The PDK used here is ASAP7 with modified .lib files: the timing, capacitance and power values were changed, while the .lef, .gds and wire RC files are unchanged. All results below are for the modified .lib, and differ from what the original PDK gives.

==> config.mk <==
export PLATFORM = asap7
export DESIGN_NAME = segment_to_binary_scanner
export DESIGN_NICKNAME = d
export VERILOG_FILES = /design/src/rtl/segment_to_binary_scanner.sv
export SDC_FILE = /design/constraint.sdc
export NUM_CORES = 1
export LEC_CHECK = 0
export ABC_AREA = 1
export ABC_CLOCK_PERIOD_IN_PS = 610
export BC_NLDM_LIB_FILES = /design/modified/asap7sc7p5t_AO_RVT_FF_nldm_211120.lib /design/modified/asap7sc7p5t_INVBUF_RVT_FF_nldm_220122.lib /design/modified/asap7sc7p5t_OA_RVT_FF_nldm_211120.lib /design/modified/asap7sc7p5t_SIMPLE_RVT_FF_nldm_211120.lib /design/modified/asap7sc7p5t_SEQ_RVT_FF_nldm_220123.lib
export BUFFER_PORTS_ARGS = -buffer_cell BUFx2_ASAP7_75t_R
export CORE_ASPECT_RATIO = 2
export CORE_UTILIZATION = 50
export CORNER = BC
export CTS_CLUSTER_DIAMETER = 20
export DETAILED_ROUTE_END_ITERATION = 10
export GPL_ROUTABILITY_DRIVEN = 0
export GPL_TIMING_DRIVEN = 0
export PLACE_DENSITY = 0.8
export SYNTH_ARGS = -nofsm -noshare
export SYNTH_HDL_FRONTEND = slang
export SYNTH_SLANG_ARGS = --single-unit
==> constraint.sdc <==
# times in ps, capacitances in fF
create_clock -name clk -period 610 [get_ports clk]
set_input_delay 183 -clock clk [delete_from_list [all_inputs] [get_ports clk]]
set_output_delay 183 -clock clk [all_outputs]
set_load 1 [all_outputs]
==> src/rtl/segment_to_binary_scanner.sv <==
// Decodes a 4-digit multiplexed active-low 7-segment bus back into hex digits once each pattern is stable.
// Optional macro SEG_TIMEOUT_EN adds per-digit staleness timeouts after TIMEOUT_CYCLES without a capture.
module segment_to_binary_scanner #(
   parameter int STABLE_CYCLES  = 4,
   parameter int TIMEOUT_CYCLES = 65535
) (
   input  logic        clk,
   input  logic        reset,
   input  logic [6:0]  seg_n,
   input  logic [3:0]  an_n,
   output logic [15:0] digits,
   output logic [3:0]  valid,
   output logic [3:0]  blank,
   output logic        err,
   output logic        frame_done
);

   typedef enum logic [1:0] {S_IDLE, S_TRACK, S_HOLD} state_t;

   localparam logic [7:0] StableMax = 8'(STABLE_CYCLES);

   if (STABLE_CYCLES < 2 || STABLE_CYCLES > 255 ||
       TIMEOUT_CYCLES < 1 || TIMEOUT_CYCLES > 24'hFFFFFF) begin : g_illegal_params
      $error("segment_to_binary_scanner: parameter out of range");
   end

   state_t      state, state_nx;
   logic [6:0]  r_seg, p_seg;
   logic [3:0]  r_an, p_an;
   logic [7:0]  cnt, cnt_nx;
   logic        same, capture, one_hot, hex_hit, is_blank;
   logic [3:0]  an_low, hex_val, seen, seen_nx, valid_nx, blank_nx;
   logic [15:0] digits_nx;
   logic        err_nx, fd_nx;

   // Input registers and the previous sample; idle value is all ones (everything dark)
   always_ff @(posedge clk or posedge reset) begin
      if (reset) begin
         r_seg <= 7'h7f;
         r_an  <= 4'hf;
         p_seg <= 7'h7f;
         p_an  <= 4'hf;
         cnt   <= 8'd0;
      end else begin
         r_seg <= seg_n;
         r_an  <= an_n;
         p_seg <= r_seg;
         p_an  <= r_an;
         cnt   <= cnt_nx;
      end
   end

   always_comb begin
      same   = ({r_an, r_seg} == {p_an, p_seg});
      cnt_nx = same ? ((cnt == StableMax) ? cnt : cnt + 8'd1) : 8'd1;
      an_low  = ~r_an;
      one_hot = (an_low != 4'd0) && ((an_low & (an_low - 4'd1)) == 4'd0);
      capture = (state == S_TRACK) && (r_an != 4'hf) && same && (cnt_nx == StableMax);
   end

   always_ff @(posedge clk or posedge reset) begin
      if (reset) state <= S_IDLE;
      else       state <= state_nx;
   end

   // HOLD blocks recapture of an unchanged pattern; any change restarts tracking
   always_comb begin
      state_nx = state;
      case (state)
         S_IDLE:  if (r_an != 4'hf) state_nx = S_TRACK;
         S_TRACK: begin
            if (r_an == 4'hf) state_nx = S_IDLE;
            else if (capture) state_nx = S_HOLD;
         end
         S_HOLD:  if (!same) state_nx = (r_an == 4'hf) ? S_IDLE : S_TRACK;
         default: state_nx = S_IDLE;
      endcase
   end

   always_comb begin
      hex_hit = 1'b1;
      hex_val = 4'h0;
      case (r_seg)
         7'b1000000: hex_val = 4'h0;
         7'b1111001: hex_val = 4'h1;
         7'b0100100: hex_val = 4'h2;
         7'b0110000: hex_val = 4'h3;
         7'b0011001: hex_val = 4'h4;
         7'b0010010: hex_val = 4'h5;
         7'b0000010: hex_val = 4'h6;
         7'b1111000: hex_val = 4'h7;
         7'b0000000: hex_val = 4'h8;
         7'b0010000: hex_val = 4'h9;
         7'b0001000: hex_val = 4'hA;
         7'b0000011: hex_val = 4'hB;
         7'b1000110: hex_val = 4'hC;
         7'b0100001: hex_val = 4'hD;
         7'b0000110: hex_val = 4'hE;
         7'b0001110: hex_val = 4'hF;
         default:    hex_hit = 1'b0;
      endcase
      is_blank = (r_seg == 7'h7f);
   end

`ifdef SEG_TIMEOUT_EN
   localparam logic [23:0] TimeoutLimit = 24'(TIMEOUT_CYCLES);

   logic [23:0] tcnt [4];
   logic [3:0]  cap_hit, expired;

   always_comb begin
      cap_hit = (capture && one_hot) ? an_low : 4'd0;
      for (int i = 0; i < 4; i++) expired[i] = (tcnt[i] == TimeoutLimit) && !cap_hit[i];
   end

   // Each digit's counter parks at the limit until that digit is captured again
   always_ff @(posedge clk or posedge reset) begin
      if (reset) begin
         for (int i = 0; i < 4; i++) tcnt[i] <= 24'd0;
      end else begin
         for (int i = 0; i < 4; i++) begin
            if (cap_hit[i])                   tcnt[i] <= 24'd0;
            else if (tcnt[i] != TimeoutLimit) tcnt[i] <= tcnt[i] + 24'd1;
         end
      end
   end
`endif

   // Capture update: one capture per cycle at most, so err and frame_done never coincide
   always_comb begin
      digits_nx = digits;
      valid_nx  = valid;
      blank_nx  = blank;
      seen_nx   = seen;
      err_nx    = 1'b0;
      fd_nx     = 1'b0;
      if (capture) begin
         if (!one_hot) begin
            err_nx = 1'b1;
         end else begin
            for (int i = 0; i < 4; i++) begin
               if (an_low[i]) begin
                  if (hex_hit) begin
                     digits_nx[4*i +: 4] = hex_val;
                     valid_nx[i] = 1'b1;
                     blank_nx[i] = 1'b0;
                     seen_nx[i]  = 1'b1;
                  end else if (is_blank) begin
                     valid_nx[i] = 1'b0;
                     blank_nx[i] = 1'b1;
                     seen_nx[i]  = 1'b1;
                  end else begin
                     err_nx      = 1'b1;
                     valid_nx[i] = 1'b0;
                     blank_nx[i] = 1'b0;
                  end
               end
            end
            if (seen_nx == 4'hf) begin
               fd_nx   = 1'b1;
               seen_nx = 4'd0;
            end
         end
      end
`ifdef SEG_TIMEOUT_EN
      for (int i = 0; i < 4; i++) begin
         if (expired[i]) begin
            valid_nx[i] = 1'b0;
            blank_nx[i] = 1'b0;
            seen_nx[i]  = 1'b0;
         end
      end
`endif
   end

   always_ff @(posedge clk or posedge reset) begin
      if (reset) begin
         digits     <= 16'd0;
         valid      <= 4'd0;
         blank      <= 4'd0;
         seen       <= 4'd0;
         err        <= 1'b0;
         frame_done <= 1'b0;
      end else begin
         digits     <= digits_nx;
         valid      <= valid_nx;
         blank      <= blank_nx;
         seen       <= seen_nx;
         err        <= err_nx;
         frame_done <= fd_nx;
      end
   end

endmodule

==> asap7_excerpts/config.mk <==
# Excerpt of asap7/config.mk
# The design's config.mk overrides what is set with ?=.
export DONT_USE_CELLS          = *x1p*_ASAP7* *xp*_ASAP7*
export DONT_USE_CELLS          += SDF* ICG*
export IO_PLACER_H             ?= M4
export IO_PLACER_V             ?= M5
export PLACE_DENSITY ?= 0.60
export MIN_ROUTING_LAYER       ?= M2
export MIN_CLK_ROUTING_LAYER   ?= M4
export MAX_ROUTING_LAYER       ?= M7
==> asap7_excerpts/tech.lef <==
# Excerpt of asap7/lef/asap7_tech_1x_201209.lef
LAYER M2
  TYPE ROUTING ;
  DIRECTION HORIZONTAL ;
  WIDTH 0.018 ;
  PITCH 0.045 0.036 ;
END M2
LAYER M3
  TYPE ROUTING ;
  DIRECTION VERTICAL ;
  PITCH 0.036 ;
  WIDTH 0.018 ;
END M3
LAYER M4
  TYPE ROUTING ;
  DIRECTION HORIZONTAL ;
  PITCH 0.048 ;
  WIDTH 0.024 ;
END M4
LAYER M5
  TYPE ROUTING ;
  DIRECTION VERTICAL ;
  PITCH 0.048 ;
  WIDTH 0.024 ;
END M5
LAYER M6
  TYPE ROUTING ;
  DIRECTION HORIZONTAL ;
  PITCH 0.064 ;
  WIDTH 0.032 ;
END M6
LAYER M7
  TYPE ROUTING ;
  DIRECTION VERTICAL ;
  PITCH 0.064 ;
  WIDTH 0.032 ;
  TYPE ROUTING ;
  DIRECTION VERTICAL ;
END M7
# Excerpt of asap7/lef/asap7sc7p5t_28_R_1x_220121a.lef
SITE asap7sc7p5t
  CLASS CORE ;
  SIZE 0.054 BY 0.270 ;
END asap7sc7p5t
==> asap7_excerpts/setRC.tcl <==
# Excerpt of asap7/setRC.tcl
# kohm/um and fF/um, for estimates until the routed wires are extracted.
set_layer_rc -layer M2 -resistance 4.62311E-02 -capacitance 1.84542E-01
set_layer_rc -layer M3 -resistance 3.63251E-02 -capacitance 1.53955E-01
set_layer_rc -layer M4 -resistance 2.03083E-02 -capacitance 1.89434E-01
set_layer_rc -layer M5 -resistance 1.93005E-02 -capacitance 1.71593E-01
set_layer_rc -layer M6 -resistance 1.18619E-02 -capacitance 1.76146E-01
set_layer_rc -layer M7 -resistance 1.25311E-02 -capacitance 1.47030E-01
set_wire_rc -signal -resistance 3.23151E-02 -capacitance 1.73323E-01
set_wire_rc -clock -resistance 5.13971E-02 -capacitance 1.44549E-01
==> asap7_excerpts/modified/cells.lib <==
/* Modified .lib (not the original ASAP7 values) */
/* Excerpt of the modified library that the flow read. It holds, for a selection of cell families,
   the type with the most instances after synthesis of run 1. It also covers part of the worst setup
   path after layout of run 1. Delay tables are given for some arcs of that path, cut to the rows
   and columns near its slews and loads. Where several tables fit an arc's edges, the slowest sets
   its delay; tables that set no delay on this path are left out. The other tables are samples, cut
   to their first index points. Units and nominal conditions, the same in each file, are given once.
   Other cells, attributes and tables are omitted. */
/* /design/modified/asap7sc7p5t_AO_RVT_FF_nldm_211120.lib (modified) */
library (asap7sc7p5t_AO_RVT_FF_nldm_211120) {
  delay_model : table_lookup;
  capacitive_load_unit (1,ff);
  leakage_power_unit : "1pW";
  time_unit : "1ps";
  voltage_unit : "1V";
  input_threshold_pct_fall : 50;
  input_threshold_pct_rise : 50;
  nom_voltage : 0.77;
  output_threshold_pct_fall : 50;
  output_threshold_pct_rise : 50;
  slew_lower_threshold_pct_fall : 10;
  slew_lower_threshold_pct_rise : 10;
  slew_upper_threshold_pct_fall : 90;
  slew_upper_threshold_pct_rise : 90;
  lu_table_template (delay_template_7x7_x1) {
    variable_1 : input_net_transition;
    variable_2 : total_output_net_capacitance;
  }
  cell (AO31x2_ASAP7_75t_R) {
    area : 0.23328;
    leakage_power () {
      value : 85.0398;
    }
    pin (Y) {
      direction : output;
      function : "(A1 * A2 * A3) + (B)";
      timing () {
        related_pin : "A1";
        timing_sense : positive_unate;
        timing_type : combinational;
        cell_fall (delay_template_7x7_x1) {
          index_1 ("10, 20, 40");
          index_2 ("1.44, 2.88");
          values ( \
            "17.8066, 20.5218", \
            "20.1301, 22.8889", \
            "23.5083, 26.4011" \
          );
        }
      }
    }
    pin (A1) {
      direction : input;
      capacitance : 1.37264;
      rise_capacitance : 1.35447;
      fall_capacitance : 1.37264;
    }
    pin (A2) {
      direction : input;
      capacitance : 1.28501;
      rise_capacitance : 1.28501;
      fall_capacitance : 1.28319;
    }
    pin (A3) {
      direction : input;
      capacitance : 1.27384;
      rise_capacitance : 1.27384;
      fall_capacitance : 1.27209;
    }
    pin (B) {
      direction : input;
      capacitance : 1.10553;
      rise_capacitance : 1.10553;
      fall_capacitance : 1.10477;
    }
  }
}
/* /design/modified/asap7sc7p5t_INVBUF_RVT_FF_nldm_220122.lib (modified) */
library (asap7sc7p5t_INVBUF_RVT_FF_nldm_211120) {
  lu_table_template (delay_template_7x7_x1) {
    variable_1 : input_net_transition;
    variable_2 : total_output_net_capacitance;
  }
  cell (BUFx4f_ASAP7_75t_R) {
    area : 0.11664;
    pin (Y) {
      direction : output;
      function : "A";
      timing () {
        related_pin : "A";
        timing_sense : positive_unate;
        timing_type : combinational;
        cell_fall (delay_template_7x7_x1) {
          index_1 ("80, 160, 320");
          index_2 ("5.76, 11.52, 23.04");
          values ( \
            "41.5304, 46.9951, 56.5531", \
            "53.7722, 59.5783, 69.3232", \
            "71.4114, 77.8646, 88.18" \
          );
        }
      }
    }
    pin (A) {
      direction : input;
      capacitance : 0.970055;
      rise_capacitance : 0.970055;
      fall_capacitance : 0.969557;
    }
  }
  cell (BUFx6f_ASAP7_75t_R) {
    area : 0.1458;
    leakage_power () {
      value : 143.512;
    }
    pin (Y) {
      direction : output;
      function : "A";
    }
    pin (A) {
      direction : input;
      capacitance : 1.18651;
      rise_capacitance : 1.18651;
      fall_capacitance : 1.18336;
    }
  }
  cell (INVx1_ASAP7_75t_R) {
    area : 0.04374;
    leakage_power () {
      value : 16.6343;
    }
    pin (Y) {
      direction : output;
      function : "!A";
    }
    pin (A) {
      direction : input;
      capacitance : 0.635856;
      rise_capacitance : 0.635821;
      fall_capacitance : 0.635856;
    }
  }
  cell (INVx3_ASAP7_75t_R) {
    area : 0.0729;
    pin (Y) {
      direction : output;
      function : "!A";
      timing () {
        related_pin : "A";
        timing_sense : negative_unate;
        timing_type : combinational;
        cell_fall (delay_template_7x7_x1) {
          index_1 ("20, 40, 80");
          index_2 ("2.88, 5.76, 11.52");
          values ( \
            "12.3555, 17.3541, 25.0683", \
            "15.5649, 22.2942, 32.5739", \
            "19.4642, 28.4748, 42.221" \
          );
        }
      }
    }
    pin (A) {
      direction : input;
      capacitance : 1.82229;
      rise_capacitance : 1.82156;
      fall_capacitance : 1.82229;
    }
  }
}
/* /design/modified/asap7sc7p5t_OA_RVT_FF_nldm_211120.lib (modified) */
library (asap7sc7p5t_OA_RVT_FF_nldm_211120) {
  lu_table_template (delay_template_7x7_x1) {
    variable_1 : input_net_transition;
    variable_2 : total_output_net_capacitance;
  }
  power_lut_template (power_template_7x7_x1) {
    variable_1 : input_transition_time;
    variable_2 : total_output_net_capacitance;
  }
  cell (OAI21x1_ASAP7_75t_R) {
    area : 0.11664;
    leakage_power () {
      value : 54.9448;
    }
    pin (Y) {
      direction : output;
      function : "(!A1 * !A2) + (!B)";
      timing () {
        related_pin : "B";
        timing_sense : negative_unate;
        timing_type : combinational;
        when : "(!A1 * A2)";
        cell_rise (delay_template_7x7_x1) {
          index_1 ("5, 10, 20");
          index_2 ("0.72, 1.44, 2.88");
          values ( \
            "5.10229, 6.26489, 8.55752", \
            "6.52051, 7.99757, 10.4434", \
            "8.48541, 10.4945, 13.6901" \
          );
        }
      }
      internal_power () {
        related_pin : "B";
        when : "(!A1 * A2)";
        rise_power (power_template_7x7_x1) {
          index_1 ("5, 10, 20");
          index_2 ("0.72, 1.44, 2.88");
          values ( \
            "0.363148, 0.37017, 0.379936", \
            "0.354735, 0.358973, 0.367925", \
            "0.354836, 0.358052, 0.361402" \
          );
        }
      }
    }
    pin (A1) {
      direction : input;
      capacitance : 1.37552;
      rise_capacitance : 1.37552;
      fall_capacitance : 1.35966;
    }
    pin (A2) {
      direction : input;
      capacitance : 1.1976;
      rise_capacitance : 1.19615;
      fall_capacitance : 1.1976;
    }
    pin (B) {
      direction : input;
      capacitance : 1.53057;
      rise_capacitance : 1.52988;
      fall_capacitance : 1.53057;
    }
  }
}
/* /design/modified/asap7sc7p5t_SIMPLE_RVT_FF_nldm_211120.lib (modified) */
library (asap7sc7p5t_SIMPLE_RVT_FF_nldm_250407) {
  lu_table_template (delay_template_7x7) {
    variable_1 : input_net_transition;
    variable_2 : total_output_net_capacitance;
  }
  power_lut_template (power_template_7x7) {
    variable_1 : input_transition_time;
    variable_2 : total_output_net_capacitance;
  }
  cell (AND2x2_ASAP7_75t_R) {
    area : 0.08748;
    cell_leakage_power : 89.5617;
    leakage_power () {
      value : 89.5617;
    }
    pin (Y) {
      direction : output;
      function : "(A * B)";
    }
    pin (A) {
      direction : input;
      capacitance : 0.678632;
      rise_capacitance : 0.678632;
      fall_capacitance : 0.665083;
    }
    pin (B) {
      direction : input;
      capacitance : 0.692413;
      rise_capacitance : 0.691367;
      fall_capacitance : 0.692413;
    }
  }
  cell (AND4x2_ASAP7_75t_R) {
    area : 0.11664;
    pin (Y) {
      direction : output;
      function : "(A * B * C * D)";
      timing () {
        related_pin : "A";
        timing_sense : positive_unate;
        timing_type : combinational;
        cell_rise (delay_template_7x7) {
          index_1 ("20, 40");
          index_2 ("5.76, 11.52, 23.04");
          values ( \
            "49.2834, 61.4785, 83.3536", \
            "55.993, 68.213, 90.0977" \
          );
        }
      }
    }
    pin (A) {
      direction : input;
      capacitance : 0.788218;
      rise_capacitance : 0.786922;
      fall_capacitance : 0.788218;
    }
    pin (B) {
      direction : input;
      capacitance : 0.73637;
      rise_capacitance : 0.73637;
      fall_capacitance : 0.723259;
    }
    pin (C) {
      direction : input;
      capacitance : 0.73364;
      rise_capacitance : 0.73364;
      fall_capacitance : 0.720104;
    }
    pin (D) {
      direction : input;
      capacitance : 0.754918;
      rise_capacitance : 0.754918;
      fall_capacitance : 0.740245;
    }
  }
  cell (MAJx2_ASAP7_75t_R) {
    area : 0.13122;
    cell_leakage_power : 87.3728;
    leakage_power () {
      value : 87.3728;
    }
    pin (Y) {
      direction : output;
      function : "(A * B) + (A * C) + (B * C)";
      timing () {
        related_pin : "A";
        timing_sense : positive_unate;
        timing_type : combinational;
        cell_rise (delay_template_7x7) {
          index_1 ("5, 10, 20");
          index_2 ("1.44, 2.88, 5.76");
          values ( \
            "18.9228, 21.8504, 26.8586", \
            "20.5674, 23.4904, 28.4865", \
            "23.8206, 26.735, 31.7194" \
          );
        }
      }
    }
    pin (A) {
      direction : input;
      capacitance : 0.653488;
      rise_capacitance : 0.653488;
      fall_capacitance : 0.653185;
    }
    pin (B) {
      direction : input;
      capacitance : 1.23819;
      rise_capacitance : 1.22725;
      fall_capacitance : 1.23819;
    }
    pin (C) {
      direction : input;
      capacitance : 1.06629;
      rise_capacitance : 1.06376;
      fall_capacitance : 1.06629;
    }
  }
  cell (NAND2x1_ASAP7_75t_R) {
    area : 0.08748;
    cell_leakage_power : 40.1625;
    leakage_power () {
      value : 40.1625;
    }
    pin (Y) {
      direction : output;
      function : "(!A) + (!B)";
    }
    pin (A) {
      direction : input;
      capacitance : 1.40267;
      rise_capacitance : 1.40267;
      fall_capacitance : 1.3589;
    }
    pin (B) {
      direction : input;
      capacitance : 1.40471;
      rise_capacitance : 1.40262;
      fall_capacitance : 1.40471;
    }
  }
  cell (NAND2x2_ASAP7_75t_R) {
    area : 0.1458;
    pin (Y) {
      direction : output;
      function : "(!A) + (!B)";
      timing () {
        related_pin : "B";
        timing_sense : negative_unate;
        timing_type : combinational;
        cell_rise (delay_template_7x7) {
          index_1 ("10, 20");
          index_2 ("1.44, 2.88");
          values ( \
            "12.8352, 16.2679", \
            "16.4759, 21.003" \
          );
        }
      }
    }
    pin (A) {
      direction : input;
      capacitance : 2.72882;
      rise_capacitance : 2.72882;
      fall_capacitance : 2.64705;
    }
    pin (B) {
      direction : input;
      capacitance : 2.88829;
      rise_capacitance : 2.88334;
      fall_capacitance : 2.88829;
    }
  }
  cell (NOR2x1_ASAP7_75t_R) {
    area : 0.08748;
    cell_leakage_power : 27.9825;
    leakage_power () {
      value : 27.9825;
    }
    pin (Y) {
      direction : output;
      function : "(!A * !B)";
      internal_power () {
        related_pin : "B";
        rise_power (power_template_7x7) {
          index_1 ("5, 10");
          index_2 ("0.72, 1.44");
          values ( \
            "0.343838, 0.351785", \
            "0.335004, 0.341593" \
          );
        }
      }
    }
    pin (A) {
      direction : input;
      capacitance : 1.32912;
      rise_capacitance : 1.28436;
      fall_capacitance : 1.32912;
    }
    pin (B) {
      direction : input;
      capacitance : 1.34711;
      rise_capacitance : 1.34711;
      fall_capacitance : 1.34472;
    }
  }
  cell (NOR3x2_ASAP7_75t_R) {
    area : 0.2916;
    pin (Y) {
      direction : output;
      function : "(!A * !B * !C)";
      timing () {
        related_pin : "B";
        timing_sense : negative_unate;
        timing_type : combinational;
        cell_fall (delay_template_7x7) {
          index_1 ("20, 40");
          index_2 ("11.52, 23.04");
          values ( \
            "37.9695, 58.3129", \
            "47.2862, 67.8567" \
          );
        }
      }
    }
    pin (A) {
      direction : input;
      capacitance : 3.53857;
      rise_capacitance : 3.53857;
      fall_capacitance : 3.52574;
    }
    pin (B) {
      direction : input;
      capacitance : 3.45924;
      rise_capacitance : 3.33827;
      fall_capacitance : 3.45924;
    }
    pin (C) {
      direction : input;
      capacitance : 3.21089;
      rise_capacitance : 3.0804;
      fall_capacitance : 3.21089;
    }
  }
  cell (TIEHIx1_ASAP7_75t_R) {
    area : 0.04374;
    cell_leakage_power : 0.510259;
    leakage_power () {
      value : 0.510259;
    }
    pin (H) {
      direction : output;
      function : "1";
    }
  }
  cell (XOR2x2_ASAP7_75t_R) {
    area : 0.16038;
    cell_leakage_power : 115.136;
    leakage_power () {
      value : 115.136;
    }
    pin (Y) {
      direction : output;
      function : "(A * !B) + (!A * B)";
      timing () {
        related_pin : "A";
        timing_sense : non_unate;
        timing_type : combinational;
        cell_rise (delay_template_7x7) {
          index_1 ("5, 10, 20");
          index_2 ("1.44, 2.88");
          values ( \
            "42.9517, 47.7588", \
            "45.6801, 50.4948", \
            "50.4251, 55.2439" \
          );
        }
      }
    }
    pin (A) {
      direction : input;
      capacitance : 1.23482;
      rise_capacitance : 1.13921;
      fall_capacitance : 1.23482;
    }
    pin (B) {
      direction : input;
      capacitance : 1.34136;
      rise_capacitance : 1.34136;
      fall_capacitance : 1.33325;
    }
  }
}
/* /design/modified/asap7sc7p5t_SEQ_RVT_FF_nldm_220123.lib (modified) */
library (asap7sc7p5t_SEQ_RVT_FF_nldm_220123) {
  lu_table_template (delay_template_7x7) {
    variable_1 : input_net_transition;
    variable_2 : total_output_net_capacitance;
  }
  power_lut_template (passive_power_template_7x1) {
    variable_1 : input_transition_time;
  }
  cell (DFFASRHQNx1_ASAP7_75t_R) {
    area : 0.37908;
    leakage_power () {
      value : 143.003;
    }
    pin (QN) {
      direction : output;
      function : "IQN";
      timing () {
        related_pin : "CLK";
        timing_sense : non_unate;
        timing_type : rising_edge;
        cell_fall (delay_template_7x7) {
          index_1 ("20, 40");
          index_2 ("2.88, 5.76");
          values ( \
            "60.8079, 72.2687", \
            "65.7317, 77.2017" \
          );
        }
      }
    }
    pin (CLK) {
      direction : input;
      capacitance : 0.558499;
      rise_capacitance : 0.558499;
      fall_capacitance : 0.558283;
      internal_power () {
        when : "(!D * !RESETN * !SETN * !QN)";
        rise_power (passive_power_template_7x1) {
          index_1 ("5, 10");
          values ( \
            "0.19401, 0.191203" \
          );
        }
      }
    }
    pin (D) {
      direction : input;
      capacitance : 0.692006;
      rise_capacitance : 0.692006;
      fall_capacitance : 0.688767;
    }
    pin (RESETN) {
      direction : input;
      capacitance : 0.891229;
      rise_capacitance : 0.891229;
      fall_capacitance : 0.888336;
    }
    pin (SETN) {
      direction : input;
      capacitance : 1.29255;
      rise_capacitance : 1.28994;
      fall_capacitance : 1.29255;
    }
    ff (IQN,IQNN) {
      clear : "!SETN";
      clocked_on : "CLK";
      next_state : "!D";
      preset : "!RESETN";
    }
  }
}
# results with the modified .lib
# The excerpt's cells in the synthesized netlist of run 1
# lib_cell n area_um2
set synth_cell_usage {}
lappend synth_cell_usage {DFFASRHQNx1 62 23.503}
lappend synth_cell_usage {INVx1 56 2.449}
lappend synth_cell_usage {OAI21x1 36 4.199}
lappend synth_cell_usage {NOR2x1 33 2.887}
lappend synth_cell_usage {AND2x2 27 2.362}
lappend synth_cell_usage {AO31x2 12 2.799}
lappend synth_cell_usage {NAND2x1 12 1.050}
lappend synth_cell_usage {NAND2x2 8 1.166}
lappend synth_cell_usage {BUFx6f 5 0.729}
lappend synth_cell_usage {BUFx4f 5 0.583}
lappend synth_cell_usage {INVx3 4 0.292}
lappend synth_cell_usage {XOR2x2 2 0.321}
lappend synth_cell_usage {NOR3x2 1 0.292}
lappend synth_cell_usage {MAJx2 1 0.131}
lappend synth_cell_usage {AND4x2 1 0.117}
lappend synth_cell_usage {TIEHIx1 1 0.044}
lappend synth_cell_usage {{types not in the excerpt (24)} 110 12.947}
lappend synth_cell_usage {{all cells} 376 55.871}

# Cell delays on the worst setup path of the routed design of run 1
# With extracted wires. A load is pins plus wire; the timer also models wire resistance, so a delay can differ from the table's value at that load.
dict set report layout_launch {
  path_type {register to register}
  launch_clk_at_ps 62.1
}
# lib_cell pins edges wire_delay_in_ps input_slew_ps fanout output_load_fF cell_delay_ps
set layout_path_arcs {}
lappend layout_path_arcs {DFFASRHQNx1 {CLK -> QN} {rise -> fall} 0.0 21.6 3 5.75 72.3}
lappend layout_path_arcs {AND2x4 {A -> Y} {fall -> fall} 0.4 49.5 2 3.46 36.1}
lappend layout_path_arcs {NAND2x2 {A -> Y} {fall -> rise} 0.2 12.5 2 3.22 20.5}
lappend layout_path_arcs {INVx3 {A -> Y} {rise -> fall} 0.2 25.1 1 2.99 13.3}
lappend layout_path_arcs {NAND2x2 {B -> Y} {fall -> rise} 0.2 16.4 3 2.65 18.6}
lappend layout_path_arcs {AND4x2 {A -> Y} {rise -> rise} 0.1 24.9 5 7.73 54.6}
lappend layout_path_arcs {INVx3 {A -> Y} {rise -> fall} 0.9 43.8 3 3.69 17.8}
lappend layout_path_arcs {OAI21x1 {A1 -> Y} {fall -> rise} 0.3 23.4 2 4.72 26.7}
lappend layout_path_arcs {NOR3x2 {B -> Y} {rise -> fall} 0.3 39.8 6 18.23 56.5}
lappend layout_path_arcs {BUFx4f {A -> Y} {fall -> fall} 5.6 95.0 10 15.28 51.3}
lappend layout_path_arcs {AO31x2 {A1 -> Y} {fall -> fall} 2.9 35.8 1 1.63 23.1}
lappend layout_path_arcs {OAI21x1 {B -> Y} {fall -> rise} 0.1 9.8 1 1.16 7.3}
dict set report layout_capture {
  arrival_time_ps 471.5
  required_time_ps 655.0
  slack_ps 183.5
}

# results with the modified .lib
==> run_summary.xml, run 1 <==
<?xml version="1.0" encoding="UTF-8"?>
<metrics>
  <group name="pwr">
    <metric name="pwr-share-comb" unit="%">22.4</metric>
    <metric name="power.density" unit="mW/mm2">3130</metric>
    <metric name="max-vdd-ir-drop" unit="mV">1.19</metric>
    <metric name="switching_share" unit="%">45.7</metric>
    <metric name="p_int" unit="uW">114</metric>
    <metric name="static-leakage-power" unit="uW">0.0231</metric>
    <metric name="p_switching" unit="uW">95.6</metric>
    <metric name="clkPwrFrac" unit="%">48.2</metric>
    <metric name="seq_power_share" unit="%">29.4</metric>
  </group>
  <group name="sta">
    <metric name="rsz0062_at_grt" unit="">false</metric>
    <metric name="timing.final.max_slew_violations" unit="">0</metric>
    <metric name="post-route-period-util" unit="%">69.9</metric>
    <metric name="hold_viol" unit="">0</metric>
    <metric name="timing.hold.ws" unit="ps">46.1</metric>
    <metric name="fin_skew" unit="ps">4.08</metric>
    <metric name="shortest_period_the_worst_path_allows" unit="ps">426</metric>
    <metric name="timing.fmax" unit="MHz">2340</metric>
    <metric name="setup_violations" unit="">0</metric>
    <metric name="totalNegativeSetupSlack" unit="ps">0</metric>
    <metric name="worst-slew-pin-transition" unit="ps">115</metric>
    <metric name="slew-limit-headroom" unit="%">64.0</metric>
  </group>
  <group name="worst_setup_path">
    <metric name="critPathSlowestCell" unit="">DFFASRHQNx1</metric>
    <metric name="timing.critical_path.to_type" unit="">flip-flop</metric>
    <metric name="cpPeakStageDelay" unit="ps">72</metric>
    <metric name="critPathMaxFanout" unit="">10</metric>
    <metric name="worstSetupPathType" unit="">reg2reg</metric>
    <metric name="worst-path-buf-inv" unit="">3</metric>
    <metric name="start_kind" unit="">flip-flop</metric>
    <metric name="cpLargestDelayFamily" unit="">simple AND/OR/NAND/NOR gates</metric>
    <metric name="crit_chain" unit="">AND2x4 -&gt; NAND2x2 -&gt; INVx3 -&gt; NAND2x2 -&gt; AND4x2 -&gt; INVx3 -&gt; OAI21x1 -&gt; NOR3x2 -&gt; BUFx4f -&gt; AO31x2 -&gt; OAI21x1</metric>
    <metric name="required" unit="ps">655</metric>
    <metric name="cp.arrival" unit="ps">471</metric>
  </group>
  <group name="status">
    <metric name="outcome" unit="">completed</metric>
  </group>
  <group name="global_routing">
    <metric name="grt_most_used_layer" unit="">M3</metric>
    <metric name="grt_pass1_wl" unit="um">1440</metric>
    <metric name="grt_max_degree" unit="">23</metric>
    <metric name="m3_usage" unit="%">15.1</metric>
    <metric name="global_route.usage.total" unit="%">7.04</metric>
    <metric name="globalRoute.totalOverflow" unit="">0</metric>
    <metric name="grt_util_m2" unit="%">14.1</metric>
    <metric name="grt_util_m4" unit="%">2.37</metric>
    <metric name="grt_pass1_vias" unit="">3284</metric>
  </group>
  <group name="drt">
    <metric name="antenna_left" unit="">0</metric>
    <metric name="wirelength" unit="um">838</metric>
    <metric name="wire_per_inst" unit="um">1.39</metric>
    <metric name="via_count" unit="">3355</metric>
    <metric name="drt_first_pass_iters" unit="">3</metric>
    <metric name="drc" unit="">0</metric>
    <metric name="dr.first_iter.drc_count" unit="">23</metric>
    <metric name="via_per_inst" unit="">5.56</metric>
  </group>
  <group name="floorplanning">
    <metric name="effective_utilization_at_floorplan" unit="%">50.9</metric>
    <metric name="die-area" unit="um2">161</metric>
    <metric name="die_h" unit="um">16.9</metric>
    <metric name="core.rowCount" unit="">55</metric>
    <metric name="design.core.area" unit="um2">110</metric>
    <metric name="io-pin-count" unit="">39</metric>
    <metric name="fp.dieW" unit="um">9.47</metric>
  </group>
  <group name="synth">
    <metric name="syn-cell-area" unit="um2">55.9</metric>
    <metric name="yosys.area_share.adder" unit="%">0.235</metric>
    <metric name="synth_seq_cells" unit="">62</metric>
    <metric name="synth_area_per_cell" unit="um2">0.149</metric>
    <metric name="synth_xor_area_share" unit="%">0.574</metric>
    <metric name="synth-compound-area-share" unit="%">21.3</metric>
    <metric name="synth.area.top_cells" unit="">DFFASRHQNx1, OAI21x1, NOR2x1</metric>
    <metric name="synth-warning-count" unit="">1</metric>
    <metric name="post-synth-top-area-fraction" unit="%">42.1</metric>
    <metric name="synth_top_area_cell" unit="">DFFASRHQNx1</metric>
    <metric name="synth_cell_types" unit="">40</metric>
    <metric name="synthCells" unit="">376</metric>
    <metric name="synth_ff_type" unit="">DFFASRHQNx1</metric>
    <metric name="yosys-top-cells-count" unit="">DFFASRHQNx1, INVx1, OAI21x1</metric>
    <metric name="yosys.area_share.simple" unit="%">24.8</metric>
    <metric name="synthMostInstantiatedCell" unit="">DFFASRHQNx1</metric>
    <metric name="postSynth.asyncResetShare" unit="%">100</metric>
    <metric name="yosysSeqAreaShare" unit="%">42.1</metric>
    <metric name="synth_comb_area_leader" unit="">simple AND/OR/NAND/NOR gates</metric>
  </group>
  <group name="cts">
    <metric name="cts.clk_slew.worst_paths" unit="ps">22</metric>
    <metric name="cts_tree" unit="">built</metric>
    <metric name="tritoncts.num_buffers" unit="">9</metric>
    <metric name="post-cts-setup-buffer-count" unit="">0</metric>
    <metric name="clock_tree.htree_level_count" unit="">3</metric>
    <metric name="clock_tree.buffer_depth" unit="">2</metric>
    <metric name="cts_stage_hold_buffer_count" unit="">0</metric>
    <metric name="cts_repair_resize_count" unit="">0</metric>
    <metric name="clock_sinks" unit="">62</metric>
    <metric name="clk_latency" unit="ps">63</metric>
    <metric name="cts_root_buffer" unit="">BUFx4</metric>
  </group>
  <group name="job">
    <metric name="maxCapViolations" unit="">0</metric>
  </group>
  <group name="layout">
    <metric name="antenna-diode-count" unit="">0</metric>
    <metric name="drive_gt1_share" unit="%">34.5</metric>
    <metric name="num-nets-final" unit="">501</metric>
    <metric name="area_growth_syn_to_layout" unit="%">19.7</metric>
    <metric name="layoutNonFillerInstCount" unit="">603</metric>
  </group>
  <group name="placement">
    <metric name="portBuffers" unit="">38</metric>
    <metric name="detailed_place_hpwl" unit="um">709</metric>
    <metric name="numPlacedInstances" unit="">587</metric>
  </group>
  <group name="min_path">
    <metric name="hold_path.class" unit="">reg2reg</metric>
  </group>
</metrics>
flip-flops by register name, summed over array words and instances, names as in the netlist:
register	count
frame_done	1
valid	4
p_an	4
r_seg	7
digits	16
p_seg	7
cnt	8
r_an	4
state	2
blank	4
err	1
seen	4
power groups by stage:
stage / sequential, uW / combinational [uW] / clock, uW
final: 61.6 / 46.9 / 101
after global routing: 61.8 / 49.1 / 107
after CTS: 61.6 / 46.8 / 102
after detailed placement: 63.4 / 46.7 / 0
after global placement: 63.5 / 44.8 / 0
after floorplan: 63.3 / 40.7 / 0
metrics by stage:
step                      area [um2]  setup slack, ps  power (uW)  util [%]
final                           66.9              184         209      60.9
after detailed placement        65.2              190         110      59.3
after global placement          64.5             28.3         108      58.7
after floorplan                 58.5              104         104         -
after global routing            66.9              174         218      60.9
after CTS                       66.9              186         210      60.9
cells in the final DEF (no fill, tap or decap), drive strengths merged:
| cell | netlist | routed |
|---|---|---|
| AND2 | 31 | 31 |
| AND3 | 24 | 24 |
| AND4 | 5 | 5 |
| AND5 | 1 | 1 |
| AO21 | 14 | 14 |
| AO22 | 1 | 1 |
| AO31 | 12 | 12 |
| AOI21 | 10 | 10 |
| AOI211 | 3 | 3 |
| AOI221 | 1 | 1 |
| BUF | 19 | 72 |
| DFFASRHQN | 62 | 62 |
| INV | 73 | 76 |
| MAJ | 1 | 1 |
| NAND2 | 20 | 20 |
| NAND3 | 8 | 8 |
| NOR2 | 39 | 39 |
| NOR3 | 1 | 1 |
| OA21 | 2 | 2 |
| OA211 | 3 | 3 |
| OAI21 | 36 | 36 |
| OAI22 | 7 | 7 |
| TIEHI | 1 | 62 |
| XOR2 | 2 | 2 |
logic make-up after synthesis:
family                     Yosys count
adders and majority gates            1
AOI/OAI and AO/OA                   89
buffers and inverters               92
xor gates and xnor gates             2
other                                1
and+or+nand+nor                    129
DFF                                 62
layout make-up:
class / instances / area, um2
clock buffer: 13 / 1.46
multi-input combinational: 221 / 26.2
fill: 576 / 43.0
clock inverter: 3 / 0.248
buffer: 19 / 2.42
inverter: 73 / 3.72
sequential: 62 / 23.5
timing repair buffer: 40 / 3.41
tie: 62 / 2.71
tap: 110 / 3.21
metal layers:
layer / routed length (um) / share of wire (%)
M7: 0 / 0
M6: 0 / 0
M5: 27 / 3.2
M4: 64 / 7.6
M3: 461 / 55
M2: 285 / 34
worst paths after layout:
| kind | from | end | slack, ps | cells after the start |
|---|---|---|---|---|
| setup / recovery | cnt[0]$_DFF_PP0_ | digits[6]$_DFFE_PP0P_ | 184 | 11 |
| setup reg to reg | cnt[0]$_DFF_PP0_ | digits[6]$_DFFE_PP0P_ | 184 | 11 |
| hold reg to reg | digits[11]$_DFFE_PP0P_ | digits[11]$_DFFE_PP0P_ | 46 | 1 |
| max in group asynchronous | reset | r_an[3]$_DFF_PP1_ | 381 | 3 |
| hold / removal | digits[11]$_DFFE_PP0P_ | digits[11]$_DFFE_PP0P_ | 46 | 1 |
| min in group asynchronous | reset | cnt[1]$_DFF_PP0_ | 135 | 2 |
Power figures use the tool's default switching activity.
==> run 2: changes to the inputs <==
--- a/config.mk
+++ b/config.mk
@@ -6,7 +6,7 @@
 export NUM_CORES = 1
 export LEC_CHECK = 0
 export ABC_AREA = 1
-export ABC_CLOCK_PERIOD_IN_PS = 610
+export ABC_CLOCK_PERIOD_IN_PS = 370
 export BC_NLDM_LIB_FILES = /design/modified/asap7sc7p5t_AO_RVT_FF_nldm_211120.lib /design/modified/asap7sc7p5t_INVBUF_RVT_FF_nldm_220122.lib /design/modified/asap7sc7p5t_OA_RVT_FF_nldm_211120.lib /design/modified/asap7sc7p5t_SIMPLE_RVT_FF_nldm_211120.lib /design/modified/asap7sc7p5t_SEQ_RVT_FF_nldm_220123.lib
 export BUFFER_PORTS_ARGS = -buffer_cell BUFx2_ASAP7_75t_R
 export CORE_ASPECT_RATIO = 2
@@ -16,7 +16,7 @@
 export DETAILED_ROUTE_END_ITERATION = 10
 export GPL_ROUTABILITY_DRIVEN = 0
 export GPL_TIMING_DRIVEN = 0
-export PLACE_DENSITY = 0.8
+export PLACE_DENSITY = 0.82
 export SYNTH_ARGS = -nofsm -noshare
 export SYNTH_HDL_FRONTEND = slang
 export SYNTH_SLANG_ARGS = --single-unit
==> constraint.sdc (replaced) <==
# times in ps, capacitances in fF
create_clock -name clk -period 370 [get_ports clk]
set_input_delay 111 -clock clk [delete_from_list [all_inputs] [get_ports clk]]
set_output_delay 111 -clock clk [all_outputs]
set_load 1 [all_outputs]
# results with the modified .lib
==> run_summary.xml, run 2 (synthesis gave the netlist of run 1 again) <==
<?xml version="1.0" encoding="UTF-8"?>
<metrics>
  <group name="layout">
    <metric name="layoutNonFillerInstCount" unit="">640</metric>
    <metric name="top_register" unit="">digits</metric>
    <metric name="largest_reg_flops" unit="">16</metric>
    <metric name="area_growth_syn_to_layout" unit="%">28.6</metric>
    <metric name="antenna-diode-count" unit="">0</metric>
    <metric name="top_regs" unit="">digits (16), cnt (8)</metric>
    <metric name="final_cell_mix" unit="">DFFASRHQNx1, TIEHIx1, INVx1</metric>
    <metric name="fin_area" unit="um2">71.9</metric>
    <metric name="num-nets-final" unit="">538</metric>
    <metric name="drive_gt1_share" unit="%">42.3</metric>
  </group>
  <group name="drt">
    <metric name="drt_first_pass_iters" unit="">2</metric>
    <metric name="dr.first_iter.drc_count" unit="">27</metric>
    <metric name="via_count" unit="">3623</metric>
    <metric name="via_per_inst" unit="">5.66</metric>
    <metric name="antenna_left" unit="">0</metric>
    <metric name="wire_per_inst" unit="um">1.48</metric>
    <metric name="wirelength" unit="um">950</metric>
    <metric name="drc" unit="">0</metric>
  </group>
  <group name="status">
    <metric name="failed_checks" unit="">setup timing</metric>
    <metric name="outcome" unit="">complete, but fails checks</metric>
  </group>
  <group name="worst_setup_path">
    <metric name="worst-path-buf-inv" unit="">2</metric>
    <metric name="critPathMaxFanout" unit="">6</metric>
    <metric name="cpPeakStageDelay" unit="ps">69</metric>
    <metric name="rrSetupSlack" unit="ps">-19</metric>
    <metric name="cp.arrival" unit="ps">436</metric>
    <metric name="cpLargestDelayFamily" unit="">simple AND/OR/NAND/NOR gates</metric>
    <metric name="worstSetupStartpoint" unit="">cnt[0]$_DFF_PP0_</metric>
    <metric name="worstSetupPathType" unit="">reg2reg</metric>
    <metric name="reg2reg_depth" unit="">10</metric>
    <metric name="timing.critical_path.to_type" unit="">flip-flop</metric>
    <metric name="rr_startpoint" unit="">cnt[0]$_DFF_PP0_</metric>
    <metric name="critPathSlowestCell" unit="">DFFASRHQNx1</metric>
    <metric name="r2r_end" unit="">valid[0]$_DFFE_PP0P_</metric>
    <metric name="cp-endpoint" unit="">valid[0]$_DFFE_PP0P_</metric>
    <metric name="crit_chain" unit="">NOR2x2 -&gt; AND4x1 -&gt; BUFx6f -&gt; XOR2x2 -&gt; OAI21x1 -&gt; OAI21x1 -&gt; NOR3x2 -&gt; BUFx6f -&gt; NAND3x2 -&gt; NAND2x2</metric>
    <metric name="required" unit="ps">417</metric>
    <metric name="start_kind" unit="">flip-flop</metric>
    <metric name="critical_path_cell_count" unit="">10</metric>
  </group>
  <group name="placement">
    <metric name="portBuffers" unit="">38</metric>
    <metric name="numPlacedInstances" unit="">587</metric>
    <metric name="placed_area" unit="um2">65.6</metric>
    <metric name="detailed_place_hpwl" unit="um">728</metric>
    <metric name="place_worst_setup_slack" unit="ps">-46.6</metric>
  </group>
  <group name="cts">
    <metric name="clock_tree.buffer_depth" unit="">2</metric>
    <metric name="tritoncts.num_buffers" unit="">9</metric>
    <metric name="clk_latency" unit="ps">63</metric>
    <metric name="cts_stage_hold_buffer_count" unit="">0</metric>
    <metric name="clock_tree.htree_level_count" unit="">3</metric>
    <metric name="cts_tree" unit="">built</metric>
    <metric name="cts.clk_slew.worst_paths" unit="ps">23</metric>
    <metric name="clock_sinks" unit="">62</metric>
    <metric name="cts_root_buffer" unit="">BUFx4</metric>
  </group>
  <group name="pwr">
    <metric name="total_power" unit="uW">357</metric>
    <metric name="max-vdd-ir-drop" unit="mV">1.69</metric>
    <metric name="static-leakage-power" unit="uW">0.0268</metric>
    <metric name="power.density" unit="mW/mm2">4970</metric>
  </group>
  <group name="floorplanning">
    <metric name="die-area" unit="um2">161</metric>
    <metric name="design.core.area" unit="um2">110</metric>
    <metric name="die_h" unit="um">16.9</metric>
    <metric name="io-pin-count" unit="">39</metric>
    <metric name="effective_utilization_at_floorplan" unit="%">50.9</metric>
    <metric name="core.rowCount" unit="">55</metric>
    <metric name="fp.dieW" unit="um">9.47</metric>
  </group>
  <group name="global_routing">
    <metric name="grt_max_degree" unit="">26</metric>
    <metric name="grt_pass1_vias" unit="">3485</metric>
    <metric name="grt_pass1_wl" unit="um">1590</metric>
    <metric name="globalRoute.totalOverflow" unit="">0</metric>
    <metric name="global_route.usage.total" unit="%">7.82</metric>
  </group>
  <group name="sta">
    <metric name="setup_violations" unit="">28</metric>
    <metric name="timing.final.max_slew_violations" unit="">0</metric>
    <metric name="timing.fmax" unit="MHz">2570</metric>
    <metric name="slew-limit-headroom" unit="%">59.6</metric>
    <metric name="shortest_period_the_worst_path_allows" unit="ps">389</metric>
    <metric name="hold_viol" unit="">0</metric>
    <metric name="rsz0062_at_grt" unit="">true</metric>
    <metric name="worst-slew-pin-transition" unit="ps">129</metric>
    <metric name="post-route-period-util" unit="%">105</metric>
    <metric name="final.setup.worst_slack" unit="ps">-19.1</metric>
    <metric name="fin_skew" unit="ps">3.91</metric>
  </group>
  <group name="job">
    <metric name="maxCapViolations" unit="">0</metric>
  </group>
  <group name="min_path">
    <metric name="hold_path.class" unit="">in2reg</metric>
  </group>
</metrics>
==> run 2: per-layer routing <==
layer  part of all wire [%]  up-vias  global-route usage [%]  wire length [um]
M4                      8.1       30                    2.45                77
M5                      3.1        0                    2.94                29
M6                        0        0                       0                 0
M2                       34     2008                    16.3               321
M3                       55      150                    16.6               523
M1                        -     1435                       -                 -
M7                        0        -                       0                 0
==> run 2: worst min path at each step <==
stage	cells after the start	to	startpoint	slack (ps)
final	1	r_an[1]$_DFF_PP1_	an_n[1]	45
after global routing	1	r_seg[1]$_DFF_PP1_	seg_n[1]	41
after CTS	1	r_seg[1]$_DFF_PP1_	seg_n[1]	43
after detailed placement	1	digits[3]$_DFFE_PP0P_	digits[3]$_DFFE_PP0P_	46
after global placement	1	digits[3]$_DFFE_PP0P_	digits[3]$_DFFE_PP0P_	46
after floorplan	1	digits[11]$_DFFE_PP0P_	digits[11]$_DFFE_PP0P_	45
==> run 2: area by class of cell <==
class	instances	area [um2]
Tie cell	62	2.71
Inverter	73	3.78
Buffer	18	2.33
Timing Repair Buffer	78	7.20
Clock inverter	3	0.248
Multi-Input combinational cell	221	27.4
Sequential cell	62	23.5
Fill cell	522	38.0
Tap cell	110	3.21
Clock buffer	13	1.46
==> run 2: stage by stage <==
step | hold slack [ps] | setup TNS, ps | utilization [%]
after floorplan | 44.8 | -479 | -
after global placement | 46.3 | -936 | 59.1
after detailed placement | 46.4 | -1062 | 59.7
after CTS | 43.3 | -360 | 64.2
after global routing | 41.3 | -678 | 65.4
final | 45.2 | -370 | 65.4
==> run 2: repair_timing <==
action                     CTS  global route
pin swaps                   24            13
setup buffers               24            15
resized for setup           21             8
setup endpoints to repair   30            29
==> run 2: report_power, final <==
group / internal, uW / leakage [uW] / switching [uW]
clock network: 68.8 / 0.000725 / 100
logic: 27.1 / 0.0211 / 59.5
registers: 97.3 / 0.00499 / 4.26
total: 193 / 0.0268 / 164
==> run 2: worst register-to-register path, stage delays in order, from the launching register on <==
cell and delay, ps:
DFFASRHQNx1 69, NOR2x2 31, AND4x1 38, BUFx6f 24, XOR2x2 47, OAI21x1 21
OAI21x1 27, NOR3x2 35, BUFx6f 34, NAND3x2 27, NAND2x2 22
==> run 3: changes to the inputs <==
--- a/config.mk
+++ b/config.mk
@@ -6,10 +6,11 @@
 export NUM_CORES = 1
 export LEC_CHECK = 0
 export ABC_AREA = 1
-export ABC_CLOCK_PERIOD_IN_PS = 370
+export ABC_CLOCK_PERIOD_IN_PS = 320
 export BC_NLDM_LIB_FILES = /design/modified/asap7sc7p5t_AO_RVT_FF_nldm_211120.lib /design/modified/asap7sc7p5t_INVBUF_RVT_FF_nldm_220122.lib /design/modified/asap7sc7p5t_OA_RVT_FF_nldm_211120.lib /design/modified/asap7sc7p5t_SIMPLE_RVT_FF_nldm_211120.lib /design/modified/asap7sc7p5t_SEQ_RVT_FF_nldm_220123.lib
 export BUFFER_PORTS_ARGS = -buffer_cell BUFx2_ASAP7_75t_R
 export CORE_ASPECT_RATIO = 2
+export CORE_MARGIN = 3
 export CORE_UTILIZATION = 50
 export CORNER = BC
 export CTS_CLUSTER_DIAMETER = 20
==> constraint.sdc (replaced) <==
# times in ps, capacitances in fF
create_clock -name clk -period 320 [get_ports clk]
set_input_delay 96 -clock clk [delete_from_list [all_inputs] [get_ports clk]]
set_output_delay 96 -clock clk [all_outputs]
set_load 1 [all_outputs]
# results with the modified .lib
==> run_summary.xml, run 3 (synthesis gave the netlist of run 1 again) <==
<?xml version="1.0" encoding="UTF-8"?>
<metrics>
  <group name="status">
    <metric name="outcome" unit="">complete, but fails checks</metric>
    <metric name="failed_checks" unit="">setup timing</metric>
  </group>
  <group name="global_routing">
    <metric name="global_route.usage.total" unit="%">4.98</metric>
    <metric name="grt_max_degree" unit="">36</metric>
    <metric name="globalRoute.totalOverflow" unit="">0</metric>
    <metric name="grt_pass1_vias" unit="">3683</metric>
    <metric name="grt_pass1_wl" unit="um">1800</metric>
  </group>
  <group name="cts">
    <metric name="cts.clk_slew.worst_paths" unit="ps">22</metric>
    <metric name="clock_tree.htree_level_count" unit="">3</metric>
    <metric name="clock_sinks" unit="">62</metric>
    <metric name="tritoncts.num_buffers" unit="">9</metric>
    <metric name="cts_root_buffer" unit="">BUFx4</metric>
    <metric name="cts_stage_hold_buffer_count" unit="">0</metric>
    <metric name="cts_tree" unit="">built</metric>
    <metric name="clock_tree.buffer_depth" unit="">2</metric>
    <metric name="clk_latency" unit="ps">63</metric>
  </group>
  <group name="sta">
    <metric name="shortest_period_the_worst_path_allows" unit="ps">394</metric>
    <metric name="fin_skew" unit="ps">4.19</metric>
    <metric name="final.setup.worst_slack" unit="ps">-73.9</metric>
    <metric name="timing.final.max_slew_violations" unit="">0</metric>
    <metric name="timing.fmax" unit="MHz">2540</metric>
    <metric name="hold_viol" unit="">0</metric>
    <metric name="slew-limit-headroom" unit="%">60.8</metric>
    <metric name="post-route-period-util" unit="%">123</metric>
    <metric name="worst-slew-pin-transition" unit="ps">125</metric>
    <metric name="rsz0062_at_grt" unit="">true</metric>
    <metric name="setup_violations" unit="">32</metric>
    <metric name="timing.hold.ws" unit="ps">31.4</metric>
  </group>
  <group name="pwr">
    <metric name="static-leakage-power" unit="uW">0.0275</metric>
    <metric name="power.density" unit="mW/mm2">5790</metric>
    <metric name="total_power" unit="uW">422</metric>
    <metric name="max-vdd-ir-drop" unit="mV">2.12</metric>
  </group>
  <group name="layout">
    <metric name="largest_reg_flops" unit="">16</metric>
    <metric name="top_regs" unit="">digits (16), cnt (8)</metric>
    <metric name="antenna-diode-count" unit="">0</metric>
    <metric name="num-nets-final" unit="">543</metric>
    <metric name="area_growth_syn_to_layout" unit="%">30.2</metric>
    <metric name="fillCellCount" unit="">525</metric>
    <metric name="final_cell_mix" unit="">DFFASRHQNx1, TIEHIx1, INVx1</metric>
    <metric name="top_register" unit="">digits</metric>
    <metric name="drive_gt1_share" unit="%">42.6</metric>
    <metric name="fin_area" unit="um2">72.8</metric>
    <metric name="layoutNonFillerInstCount" unit="">643</metric>
  </group>
  <group name="drt">
    <metric name="drt_first_pass_iters" unit="">3</metric>
    <metric name="via_count" unit="">3706</metric>
    <metric name="wirelength" unit="um">1130</metric>
    <metric name="dr.first_iter.drc_count" unit="">48</metric>
    <metric name="drc" unit="">0</metric>
    <metric name="antenna_left" unit="">0</metric>
    <metric name="via_per_inst" unit="">5.76</metric>
    <metric name="wire_per_inst" unit="um">1.76</metric>
  </group>
  <group name="floorplanning">
    <metric name="io-pin-count" unit="">39</metric>
    <metric name="fp.dieW" unit="um">13.5</metric>
    <metric name="effective_utilization_at_floorplan" unit="%">51.8</metric>
    <metric name="design.core.area" unit="um2">108</metric>
    <metric name="core.rowCount" unit="">54</metric>
    <metric name="die-area" unit="um2">282</metric>
    <metric name="die_h" unit="um">20.9</metric>
  </group>
  <group name="worst_setup_path">
    <metric name="critPathSlowestCell" unit="">DFFASRHQNx1</metric>
    <metric name="critPathMaxFanout" unit="">6</metric>
    <metric name="worstSetupPathType" unit="">reg2reg</metric>
    <metric name="timing.critical_path.mode_cell" unit="">NAND2x2</metric>
    <metric name="cpPeakStageDelay" unit="ps">69</metric>
    <metric name="cp.arrival" unit="ps">440</metric>
    <metric name="start_kind" unit="">flip-flop</metric>
    <metric name="required" unit="ps">366</metric>
    <metric name="timing.critical_path.to_type" unit="">flip-flop</metric>
    <metric name="crit_chain" unit="">AND2x4 -&gt; NAND2x2 -&gt; INVx3 -&gt; NAND2x2 -&gt; AND4x2 -&gt; INVx3 -&gt; OAI21x1 -&gt; NOR3x2 -&gt; BUFx6f -&gt; BUFx12f -&gt; AO21x2 -&gt; NAND2x2</metric>
  </group>
  <group name="placement">
    <metric name="detailed_place_hpwl" unit="um">869</metric>
    <metric name="numPlacedInstances" unit="">584</metric>
    <metric name="place_worst_setup_slack" unit="ps">-98.0</metric>
    <metric name="placed_area" unit="um2">65.5</metric>
    <metric name="portBuffers" unit="">38</metric>
  </group>
  <group name="min_path">
    <metric name="hold_path.class" unit="">in2reg</metric>
  </group>
  <group name="job">
    <metric name="maxCapViolations" unit="">0</metric>
  </group>
</metrics>
==> run 3: layer usage <==
metal / vias up / GRT usage (%) / wire [um]
M3: 168 / 13.0 / 714
M1: 1443 / - / -
M2: 2045 / 7.71 / 311
M4: 48 / 1.37 / 65
M7: - / 0 / 0
M5: 2 / 1.55 / 38
M6: 0 / 0 / 3
==> run 3: critical path, delay by kind of cell, from the launching register on <==
family	cells	cell delay (ps)
AO/OA/AOI/OAI	2	55
buffers and inverters	4	80
flip-flops	1	69
AND/OR/NAND/NOR	6	166
==> run 3: path summary, 6_finish.rpt <==
kind,cells past startpoint,startpoint,slack (ps),endpoint
max in group asynchronous,3,reset,145,r_an[2]$_DFF_PP1_
hold / removal,1,seg_n[5],31,r_seg[5]$_DFF_PP1_
hold reg to reg,1,digits[3]$_DFFE_PP0P_,48,digits[3]$_DFFE_PP0P_
min in group asynchronous,2,reset,57,state[0]$_DFFE_PP0P_
setup reg to reg,12,cnt[0]$_DFF_PP0_,-74,valid[0]$_DFFE_PP0P_
setup / recovery,12,cnt[0]$_DFF_PP0_,-74,valid[0]$_DFFE_PP0P_
==> run 3: report_power, final <==
part	internal (uW)	switching [uW]	total [uW]
sequential	113	5.14	118
combinational	31.4	71.0	102
clock	86.7	115	201
total	231	191	422
==> run 3: final cells by class <==
| cell class | count | area [um2] | share of cell area [%] |
|---|---|---|---|
| timing repair buffer | 83 | 7.76 | 10.7 |
| clock inverter | 3 | 0.248 | 0.341 |
| tap | 108 | 3.15 | 4.33 |
| sequential | 62 | 23.5 | 32.3 |
| tie | 62 | 2.71 | 3.73 |
| clock buffer | 13 | 1.55 | 2.12 |
| buffer | 18 | 2.45 | 3.37 |
| inverter | 73 | 3.83 | 5.27 |
| multi-input combinational | 221 | 27.6 | 37.9 |
==> run 3: timing repair <==
item	4_1_cts	5_1_grt
resized for setup	25	7
cloned	1	0
pin swaps	17	11
setup endpoints to repair	32	32
setup buffers	37	6
==> run 3: through the flow <==
step,setup TNS (ps),util (%)
final,-1953,67.5
after global routing,-2242,67.5
after CTS,-1938,66.7
after detailed placement,-2563,60.7
after global placement,-2509,60.4
after floorplan,-1924,-
